==> src/rtl/sfif_rx_ctrl.sv <==
// sfif_rx_ctrl: SFIF receive-side controller. Parses 64-bit RX TLP beats,
// forwards them to the capture FIFO, checks framing and length, returns
// posted/non-posted credits and counts TLPs against a programmed target.
module sfif_rx_ctrl (
   input  logic        clk_125,
   input  logic        rstn,
   input  logic        enable,
   input  logic        run,
   input  logic [15:0] rx_cycles,
   input  logic        loop,
   input  logic        rx_st,
   input  logic        rx_end,
   input  logic [63:0] rx_data,
   input  logic        rx_fifo_full,
   output logic        rx_fifo_wr,
   output logic [65:0] rx_fifo_data,
   output logic        ph_cr,
   output logic        pd_cr,
   output logic        nph_cr,
   output logic [8:0]  pd_num,
   output logic [15:0] tlp_cnt,
   output logic        err_frame,
   output logic        err_len,
   output logic        err_ovf,
   output logic        done,
   output logic [2:0]  sm
);

   localparam int unsigned DW = 64;
   localparam int unsigned CW = 16;
   localparam int unsigned LW = 10;
   localparam int unsigned BW = 11;

   typedef enum logic [2:0] {
      S_IDLE   = 3'b000,
      S_HDR    = 3'b001,
      S_DATA   = 3'b010,
      S_CREDIT = 3'b011,
      S_DONE   = 3'b110
   } state_e;

   // Data DW carried by a header (0 for no-data formats, len 0 means 1024).
   function automatic logic [BW-1:0] data_dw(input logic [1:0] fmt, input logic [LW-1:0] len);
      if (!fmt[1])        return '0;
      else if (len == '0) return BW'(1024);
      else                return BW'(len);
   endfunction

   // Expected beat count: ceil((hdr_dw + data_dw) / 2).
   function automatic logic [LW-1:0] calc_exp(input logic [1:0] fmt, input logic [LW-1:0] len);
      logic [BW-1:0] tot;
      tot = data_dw(fmt, len) + (fmt[0] ? BW'(4) : BW'(3)) + BW'(1);
      return tot[BW-1:1];
   endfunction

   // Posted data credits: ceil(data_dw / 4).
   function automatic logic [8:0] calc_pd(input logic [1:0] fmt, input logic [LW-1:0] len);
      logic [BW-1:0] tot;
      tot = data_dw(fmt, len) + BW'(3);
      return tot[BW-1:2];
   endfunction

   state_e          state_q, state_d;
   logic            run_q;
   logic [1:0]      fmt_q, fmt_d;
   logic [4:0]      type_q, type_d;
   logic [LW-1:0]   len_q, len_d;
   logic [BW-1:0]   beat_q, beat_d;

   logic            wr_q, wr_d;
   logic [DW+1:0]   data_q, data_d;
   logic            ph_q, ph_d, pd_q, pd_d, nph_q, nph_d;
   logic [8:0]      pd_num_q, pd_num_d;
   logic [CW-1:0]   cnt_q, cnt_d;
   logic            ef_q, ef_d, el_q, el_d, eo_q, eo_d;
   logic            done_q, done_d;

   logic            run_rise_c, hit_c, hdr_mode_c, beat_acc_c, end_acc_c;
   logic            frame_err_c, cnt_inc_c, posted_c, np_c, cpl_c, len_bad_c;
   logic [CW-1:0]   cnt_next_c;

   assign run_rise_c = run & ~run_q;
   assign cnt_next_c = (cnt_q == '1) ? cnt_q : cnt_q + CW'(1);
   assign hit_c      = ~loop & (rx_cycles != '0) & (cnt_next_c == rx_cycles);

   // State register and header/beat tracking.
   always_ff @(posedge clk_125 or negedge rstn) begin
      if (!rstn) begin
         state_q <= S_IDLE;
         run_q   <= 1'b0;
         fmt_q   <= '0;
         type_q  <= '0;
         len_q   <= '0;
         beat_q  <= '0;
      end else begin
         state_q <= state_d;
         run_q   <= run;
         fmt_q   <= fmt_d;
         type_q  <= type_d;
         len_q   <= len_d;
         beat_q  <= beat_d;
      end
   end

   // Next state, header capture and beat acceptance.
   always_comb begin
      state_d     = state_q;
      fmt_d       = fmt_q;
      type_d      = type_q;
      len_d       = len_q;
      beat_d      = beat_q;
      hdr_mode_c  = 1'b0;
      beat_acc_c  = 1'b0;
      frame_err_c = 1'b0;
      cnt_inc_c   = 1'b0;
      if (!enable) begin
         state_d = S_IDLE;
      end else begin
         case (state_q)
            S_IDLE:   if (run) state_d = S_HDR;
            S_HDR:    hdr_mode_c = 1'b1;
            S_DATA: begin
               beat_acc_c  = 1'b1;
               frame_err_c = rx_st;
               if (rx_end) state_d = S_CREDIT;
            end
            S_CREDIT: begin
               cnt_inc_c = 1'b1;
               if (hit_c) state_d = S_DONE;
               else       hdr_mode_c = 1'b1;
            end
            S_DONE:   if (run_rise_c) state_d = S_IDLE;
            default:  state_d = S_IDLE;
         endcase
      end
      // CREDIT handles a back-to-back start exactly like HDR.
      if (hdr_mode_c) begin
         state_d = S_HDR;
         if (rx_st) begin
            beat_acc_c = 1'b1;
            state_d    = rx_end ? S_CREDIT : S_DATA;
         end else if (rx_end) begin
            frame_err_c = 1'b1;
         end
      end
      if (beat_acc_c) begin
         if (rx_st) begin
            fmt_d  = rx_data[62:61];
            type_d = rx_data[60:56];
            len_d  = rx_data[41:32];
            beat_d = BW'(1);
         end else if (beat_q != '1) begin
            beat_d = beat_q + BW'(1);
         end
      end
   end

   assign end_acc_c = beat_acc_c & rx_end;
   assign len_bad_c = beat_d != BW'(calc_exp(fmt_d, len_d));
   assign cpl_c     = (type_d == 5'b01010) | (type_d == 5'b01011);
   assign posted_c  = fmt_d[1] & (type_d[4:3] == 2'b00);
   assign np_c      = ~fmt_d[1] & ~cpl_c;

   // Next values for FIFO port, credit pulses, counter and sticky errors.
   always_comb begin
      wr_d     = beat_acc_c & ~rx_fifo_full;
      data_d   = wr_d ? {rx_st, rx_end, rx_data} : data_q;
      ph_d     = end_acc_c & posted_c;
      pd_d     = end_acc_c & posted_c;
      nph_d    = end_acc_c & np_c;
      pd_num_d = (end_acc_c & posted_c) ? calc_pd(fmt_d, len_d) : 9'd0;
      cnt_d    = cnt_inc_c ? cnt_next_c : cnt_q;
      ef_d     = ef_q | frame_err_c;
      el_d     = el_q | (end_acc_c & len_bad_c);
      eo_d     = eo_q | (beat_acc_c & rx_fifo_full);
      if (run_rise_c) begin
         cnt_d = '0;
         ef_d  = 1'b0;
         el_d  = 1'b0;
         eo_d  = 1'b0;
      end
      done_d   = state_d == S_DONE;
   end

   // Output registers.
   always_ff @(posedge clk_125 or negedge rstn) begin
      if (!rstn) begin
         wr_q     <= 1'b0;
         data_q   <= '0;
         ph_q     <= 1'b0;
         pd_q     <= 1'b0;
         nph_q    <= 1'b0;
         pd_num_q <= '0;
         cnt_q    <= '0;
         ef_q     <= 1'b0;
         el_q     <= 1'b0;
         eo_q     <= 1'b0;
         done_q   <= 1'b0;
      end else begin
         wr_q     <= wr_d;
         data_q   <= data_d;
         ph_q     <= ph_d;
         pd_q     <= pd_d;
         nph_q    <= nph_d;
         pd_num_q <= pd_num_d;
         cnt_q    <= cnt_d;
         ef_q     <= ef_d;
         el_q     <= el_d;
         eo_q     <= eo_d;
         done_q   <= done_d;
      end
   end

   assign rx_fifo_wr   = wr_q;
   assign rx_fifo_data = data_q;
   assign ph_cr        = ph_q;
   assign pd_cr        = pd_q;
   assign nph_cr       = nph_q;
   assign pd_num       = pd_num_q;
   assign tlp_cnt      = cnt_q;
   assign err_frame    = ef_q;
   assign err_len      = el_q;
   assign err_ovf      = eo_q;
   assign done         = done_q;
   assign sm           = 3'(state_q);

endmodule

==> config.mk <==
export PLATFORM = asap7
export DESIGN_NAME = sfif_rx_ctrl
export DESIGN_NICKNAME = d
export VERILOG_FILES = /design/src/rtl/sfif_rx_ctrl.sv
export SDC_FILE = /design/constraint.sdc
export NUM_CORES = 1
export LEC_CHECK = 0
export ABC_AREA = 0
export BUFFER_PORTS_ARGS = -buffer_cell BUFx4_ASAP7_75t_R
export CELL_PAD_IN_SITES_DETAIL_PLACEMENT = 0
export CELL_PAD_IN_SITES_GLOBAL_PLACEMENT = 1
export CORE_MARGIN = 1
export CORE_UTILIZATION = 30
export CORNER = BC
export DETAILED_ROUTE_END_ITERATION = 10
export PLACE_DENSITY = 0.69
export SLEW_MARGIN = 30
export SYNTH_ARGS = -nofsm -noshare
export SYNTH_HDL_FRONTEND = slang
export SYNTH_SLANG_ARGS = --single-unit
==> constraint.sdc <==
# times in ps, capacitances in fF
create_clock -name clk_125 -period 1120 [get_ports clk_125]
set_clock_uncertainty 15 [all_clocks]
set_input_delay 168 -clock clk_125 [delete_from_list [all_inputs] [get_ports clk_125]]
set_output_delay 168 -clock clk_125 [all_outputs]
set_load 2 [all_outputs]
==> results of run 1 <==
==> final cells by class <==
class | count | area share [%]
Sequential cell | 128 | 34.2
Clock inverter | 2 | 0.103
Inverter | 142 | 4.42
Tap cell | 140 | 2.87
Clock buffer | 29 | 3.76
Multi-Input combinational cell | 490 | 36.3
Timing Repair Buffer | 195 | 14.4
Tie cell | 128 | 3.94
==> cell usage after synthesis (2+ instances only) <==
cell	n	area [um^2]
AND3x1	18	1.57
AND5x1	2	0.233
INVx1	141	6.17
AND4x1	8	0.816
OR2x2	12	1.05
XOR2x2	10	1.60
NAND3x1	8	1.28
BUFx2	29	2.11
AOI21x1	7	0.816
OR5x1	4	0.467
OA211x2	36	4.20
XNOR2x2	20	3.21
BUFx6f	5	0.729
BUFx4f	3	0.350
AO22x1	4	0.525
DFFASRHQNx1	128	48.5
AO221x1	4	0.583
OAI21x1	16	1.87
OR4x1	12	1.22
BUFx3	4	0.350
NOR2x1	20	1.75
AO211x2	4	0.933
OA21x2	24	2.45
NAND2x1	30	2.62
XNOR2x1	2	0.350
OA31x2	4	0.875
NOR3x1	5	0.802
OA22x2	2	0.292
AO21x1	109	9.54
AND2x2	90	7.87
OAI22x1	3	0.437
AOI211x1	3	0.525
OR3x1	23	2.01
OR5x2	2	0.262
==> kinds of logic after synthesis <==
group | after synthesis | synth area share [%]
simple gates | 237 | 20.6
compound gates | 220 | 21.4
buf+inv | 183 | 8.92
flops | 128 | 44.1
xor+xnor | 32 | 4.69
fa+ha+maj | 1 | 0.186
other cells | 1 | 0.0398
==> worst paths after layout <==
kind                                  start               end  slack, ps  cells after the start
setup reg to reg                 tlp_cnt[0]           err_len        445                     22
hold reg to reg            rx_fifo_data[65]  rx_fifo_data[65]         25                      1
setup / recovery                 tlp_cnt[0]           err_len        445                     22
hold / removal             rx_fifo_data[65]  rx_fifo_data[65]         25                      1
min in group asynchronous              rstn  rx_fifo_data[28]         99                      1
max in group asynchronous              rstn  rx_fifo_data[53]        862                      3
==> power groups by stage <==
stage | combinational [W] | clock [W] | sequential [W]
2_1_floorplan | 0.000300 | 0 | 0.000259
3_3_place_gp | 0.000420 | 0 | 0.000264
3_5_place_dp | 0.000421 | 0 | 0.000264
4_1_cts | 0.000422 | 0.000204 | 0.000261
5_1_grt | 0.000440 | 0.000210 | 0.000263
6_report | 0.000422 | 0.000200 | 0.000261
==> flip-flops by register name, indices dropped and copies added, names as in the netlist, 2 cells and up <==
| name | flops |
|---|---|
| rx_fifo_data | 66 |
| type_q | 4 |
| len_q | 10 |
| beat_q | 11 |
| tlp_cnt | 16 |
| fmt_q | 2 |
| pd_num | 9 |
| sm | 2 |
==> per-stage QoR <==
step / hold WS [ps] / setup WS (ps) / area (um^2) / util [%]
5_1_grt: 26.0 / 429 / 142 / 39.3
3_3_place_gp: 23.6 / 403 / 136 / 37.5
3_5_place_dp: 24.1 / 400 / 136 / 37.5
6_report: 24.7 / 445 / 142 / 39.3
2_1_floorplan: 22.3 / 437 / 116 / -
4_1_cts: 24.5 / 455 / 141 / 39.1
==> layer usage <==
metal / vias up / share of wire, % / global-route usage [%]
M1: 3110 / - / -
M2: 4619 / 42 / 19.1
M3: 524 / 43 / 13.3
M4: 83 / 12 / 3.44
M5: 0 / 2.5 / 2.01
M6: 0 / 0 / 0
M7: - / 0 / 0
==> flow_metrics.env, run 1 <==
export IMPL_drc=0
export IMPL_dpl_hpwl_mm=2.08
export IMPL_period_share_pct=60.2
export IMPL_fp_dieH_um=21.1
export IMPL_rows=70
export IMPL_clock_path_buffers=2
export IMPL_path_clk_slew_ps=11
export IMPL_cts_hold_buf=0
export IMPL_root_buffer="BUFx4"
export IMPL_worst_path_dominant_cell_family="simple AND/OR/NAND/NOR gates"
export IMPL_io_buffers=189
export IMPL_final_common_cell="BUFx4"
export IMPL_drt_iter0_drc=163
export IMPL_wl_per_cell_um=2.25
export IMPL_synthCells=802
export IMPL_wl_m3_mm=1.23
export IMPL_start_kind="flop"
export IMPL_cts_tree="built"
export IMPL_slew_headroom_pct=51.5
export IMPL_dpl_cell_count=1220
export IMPL_overflow=0
export IMPL_combPwrFrac_pct=47.8
export IMPL_ys_warnings_count=1
export IMPL_cellLeakagePower_nw=76.7
export IMPL_synthToLayoutAreaGrowth_pct=29.2
export IMPL_grt_start_max_net_pins=84
export IMPL_min_period_ps=675
export IMPL_synth_area_um2=110
export IMPL_clk_latency_ps=64
export IMPL_setup_viol=0
export IMPL_vias=8336
export IMPL_p_sw_w=0.000281
export IMPL_critPathSlowestCell="OR5x2"
export IMPL_io_pins=190
export IMPL_num_antenna_cells=0
export IMPL_cts_resized=0
export IMPL_fin_setup_tns_ps=0
export IMPL_multi_input_comb_area_um2=51.6
export IMPL_crit_chain="OR5x2, OR4x1, NAND3x1, OAI21x1, AO211x2, OR3x1, OAI21x1, BUFx3, NAND2x1, OAI21x1, INVx1, OA211x2, FAx1, AND2x2, OA211x2, AO21x1, AO21x1, AO21x1, XNOR2x2, AO211x2, AO211x2, AO22x2"
export IMPL_internal_power_w=0.000601
export IMPL_status="completed"
export IMPL_powerDensity_nw_per_um2=6210
export IMPL_synth_seq_cells=128
export IMPL_vias_per_cell=6.65
export IMPL_critical_path_max_stage_delay_ps=67
export IMPL_ir_worst_vdd_uv=1610
export IMPL_synth_distinct_cells=44
export IMPL_cts_setup_buffers=0
export IMPL_crit_type="reg2reg"
export IMPL_first_pass_iters=4
export IMPL_cts_inserted_buffers=17
export IMPL_rsz0062_at_grt="no"
export IMPL_async_reset_ff_share_pct=100
export IMPL_finalPower_w=0.000882
export IMPL_htreeDepth=4
export IMPL_crit_buf_inv=2
export IMPL_fin_cells=1254
export IMPL_antenna_left=0
export IMPL_final_hold_violation_count=0
export IMPL_cp_max_fo=38
export IMPL_sw_frac_of_total_pct=31.9
export IMPL_mostFrequentLayoutCells="BUFx4, INVx1, DFFASRHQNx1, TIEHIx1, AO21x1"
export IMPL_dieArea_um2=447
export IMPL_grt_pass1_wl_mm=4.31
export IMPL_hp_class="reg2reg"
export IMPL_clkPwrFrac_pct=22.7
export IMPL_route_m4_wl_um=342
export IMPL_gp_congestion=0.552
export IMPL_fill_cells=1797
export IMPL_dieWidth_um=21.1
export IMPL_syn_area_per_cell_um2=0.137
export IMPL_cts_sinks=128
export IMPL_fin_nets=1191
export IMPL_crit_path_end_kind="flop"
export IMPL_synth_flop_cell="DFFASRHQNx1"
export IMPL_seqPwrFrac_pct=29.5
export IMPL_maxClockFrequency_mhz=1480
export IMPL_drt_m2_wl_mm=1.18
export IMPL_cap_violations=0
export IMPL_core_um2=361
export IMPL_yosysSeqAreaShare_pct=44.1
export IMPL_cp_arrival_ps=706
export IMPL_start_util_pct=30.4
export IMPL_first_global_vias=7347
export IMPL_drive_above_1_share_pct=39.2
export IMPL_grt_usage_pct=7.65
export IMPL_worst_pin_slew_ps=155
export IMPL_maxSlewViolCount=0
export IMPL_seqCellArea_um2=48.5
export IMPL_cp_required_ps=1152
export IMPL_finalWirelength_mm=2.82
No activity file was read; power rests on OpenSTA's default activity.
==> inputs of run 2 (changes only) <==
--- a/config.mk
+++ b/config.mk
@@ -5,7 +5,7 @@
 export SDC_FILE = /design/constraint.sdc
 export NUM_CORES = 1
 export LEC_CHECK = 0
-export ABC_AREA = 0
+export ABC_AREA = 1
 export BUFFER_PORTS_ARGS = -buffer_cell BUFx4_ASAP7_75t_R
 export CELL_PAD_IN_SITES_DETAIL_PLACEMENT = 0
 export CELL_PAD_IN_SITES_GLOBAL_PLACEMENT = 1
==> constraint.sdc (replaced) <==
# times in ps, capacitances in fF
create_clock -name clk_125 -period 700 [get_ports clk_125]
set_clock_uncertainty 15 [all_clocks]
set_input_delay 105 -clock clk_125 [delete_from_list [all_inputs] [get_ports clk_125]]
set_output_delay 105 -clock clk_125 [all_outputs]
set_load 2 [all_outputs]
==> run 2 against run 1 <==
Synthesized cell count rose by 9.1%. Register-to-register slack worse by 340 ps. Worst setup slack got worse by 340 ps. Non-clock buffer count grew 2. Largest cell class unchanged. Highest routed layer unchanged.
==> flow_metrics.env, run 2 <==
export IMPL_status="completed"
export IMPL_synth_flop_cell="DFFASRHQNx1"
export IMPL_reg2reg_depth=29
export IMPL_min_from="err_len"
export IMPL_min_period_ps=599
export IMPL_path_clk_slew_ps=12
export IMPL_grt_pass1_wl_mm=4.30
export IMPL_synthToLayoutAreaGrowth_pct=28.1
export IMPL_drt_iter0_drc=126
export IMPL_htreeDepth=4
export IMPL_drt_m2_wl_mm=1.16
export IMPL_overflow=0
export IMPL_fin_ws_ps=101
export IMPL_min_path_cells=1
export IMPL_cp_arrival_ps=632
export IMPL_vias=8453
export IMPL_maxClockFrequency_mhz=1670
export IMPL_setup_viol=0
export IMPL_grt_usage_pct=7.56
export IMPL_root_buffer="BUFx4"
export IMPL_hp_class="reg2reg"
export IMPL_dieWidth_um=21.5
export IMPL_clock_path_buffers=2
export IMPL_cts_hold_buf=0
export IMPL_final_hold_violation_count=0
export IMPL_cts_setup_buffers=0
export IMPL_routed_top_layer="M5"
export IMPL_cap_violations=0
export IMPL_crit_path_end_kind="flop"
export IMPL_gp_congestion=0.571
export IMPL_cts_resized=0
export IMPL_dpl_hpwl_mm=2.16
export IMPL_antenna_left=0
export IMPL_vias_per_cell=6.33
export IMPL_io_buffers=189
export IMPL_post_route_util_pct=39.1
export IMPL_fin_nets=1270
export IMPL_cp_max_fo=14
export IMPL_finalWirelength_mm=2.83
export IMPL_drc=0
export IMPL_timing_rr_start="tlp_cnt[0]"
export IMPL_finalPower_w=0.00120
export IMPL_core_um2=373
export IMPL_mostFrequentLayoutCells="BUFx4, INVx1, DFFASRHQNx1, TIEHIx1, NAND2x1"
export IMPL_route_m4_wl_um=290
export IMPL_start_kind="flop"
export IMPL_rr_endpoint="err_len"
export IMPL_rows=71
export IMPL_io_pins=190
export IMPL_synth_common_cells="INVx1, DFFASRHQNx1, NAND2x1"
export IMPL_first_global_vias=7740
export IMPL_drive_above_1_share_pct=25.9
export IMPL_fill_cells=1916
export IMPL_num_antenna_cells=0
export IMPL_yosysTopAreaCell="DFFASRHQNx1"
export IMPL_min_to="err_len"
export IMPL_syn_area_per_cell_um2=0.130
export IMPL_cp_required_ps=733
export IMPL_fp_dieH_um=21.5
export IMPL_slew_headroom_pct=44.6
export IMPL_synth_compound_area_share_pct=15.9
export IMPL_powerDensity_nw_per_um2=8250
export IMPL_final_common_cell="BUFx4"
export IMPL_rsz0062_at_grt="no"
export IMPL_wl_per_cell_um=2.12
export IMPL_wl_m3_mm=1.27
export IMPL_grt_start_max_net_pins=74
export IMPL_rrSetupSlack_ps=101
export IMPL_cp_startpoint="tlp_cnt[0]"
export IMPL_dieArea_um2=461
export IMPL_clk_latency_ps=64
export IMPL_fin_setup_tns_ps=0
export IMPL_start_util_pct=30.5
export IMPL_crit_top_cell="NAND2x1"
export IMPL_async_reset_ff_share_pct=100
export IMPL_place_ws_ps=110
export IMPL_synth_top_cells_by_area="DFFASRHQNx1, NAND2x1, INVx1, AO21x1, AND3x1"
export IMPL_synth_fa_ha_area_share_pct=0.180
export IMPL_critical_path_max_stage_delay_ps=53
export IMPL_synth_area_um2=114
export IMPL_ys_warnings_count=1
export IMPL_cts_sinks=128
export IMPL_yosysMostFrequentCell="INVx1"
export IMPL_first_pass_iters=4
export IMPL_maxSlewViolCount=0
export IMPL_cts_tree="built"
export IMPL_synth_comb_area_leader="simple AND/OR/NAND/NOR gates"
export IMPL_period_share_pct=85.6
export IMPL_synth_top_area_share_pct=42.7
export IMPL_critPathSlowestCell="DFFASRHQNx1"
export IMPL_synth_simple_area_share_pct=26.4
export IMPL_yosysSeqAreaShare_pct=42.7
export IMPL_cts_inserted_buffers=17
export IMPL_worst_pin_slew_ps=177
export IMPL_synth_distinct_cells=39
export IMPL_ir_worst_vdd_uv=2230
export IMPL_synthCells=875
export IMPL_synthXorXnorAreaFrac_pct=4.55
export IMPL_cellLeakagePower_nw=75.3
export IMPL_crit_type="reg2reg"
export IMPL_synth_seq_cells=128
export IMPL_largest_register_ffs=66
export IMPL_final_area_um2=146
export IMPL_placed_area_um2=140
-- run 2: changes by cell type after synthesis, moves of 13 or more --
cell	previous run	this run
XNOR2x2	20	6
AOI21x1	7	29
NAND2x1	30	103
AND3x1	18	77
AND2x2	90	15
OA211x2	36	3
XOR2x2	10	23
OR3x1	23	0
AO21x1	109	79
INVx1	141	186
OA21x2	24	10
NOR2x1	20	62
-- run 2: kinds of logic after synthesis --
family	count (synthesis)
adders and majority gates	1
and+or+nand+nor	310
other	1
AOI/OAI and AO/OA	173
DFF	128
xor gates and xnor gates	32
buffers and inverters	230
-- run 2: stage by stage --
step	hold WS, ps	instances
after detailed placement	26.5	1303
after global routing	25.1	1335
final	27.6	1335
after floorplan	23.1	1002
after CTS	27.3	1334
after global placement	28.0	1303
-- run 2: critical path: cells and delay by family, from the launching register on --
family                     cells  cell delay [ps]
DFF                            1               53
adders and majority gates      1               23
xor gates and xnor gates       1               14
AOI/OAI and AO/OA              7               98
buffers and inverters          4               68
and+or+nand+nor               16              299
-- run 2: worst max path at each step --
stage,slack [ps],endpoint,cells after the start
3_3_place_gp,121,err_len,29
6_report,101,err_len,29
5_1_grt,74,err_len,29
3_5_place_dp,110,err_len,29
4_1_cts,103,err_len,29
2_1_floorplan,181,err_len,31
-- run 2: final cells by class --
type	count	area (um^2)	share of cell area (%)
Sequential cell	128	48.5	33.3
Tie cell	128	5.60	3.84
Clock buffer	21	4.24	2.91
Clock inverter	10	0.904	0.621
Inverter	193	8.54	5.87
Multi-Input combinational cell	516	53.5	36.7
Timing Repair Buffer	197	20.2	13.9
Tap cell	142	4.14	2.84
-- run 2: layer usage --
metal,GRT usage (%),vias up
M6,0,0
M7,0,-
M5,2.64,0
M1,-,3216
M3,13.7,449
M2,18.2,4679
M4,2.72,109
-- run 2: power breakdown --
group	internal, W	total (W)	leakage [nW]	switching [W]
Clock	0.000179	0.000304	4.73	0.000124
Combinational	0.000252	0.000520	56.6	0.000268
Sequential	0.000348	0.000378	14.0	0.0000300
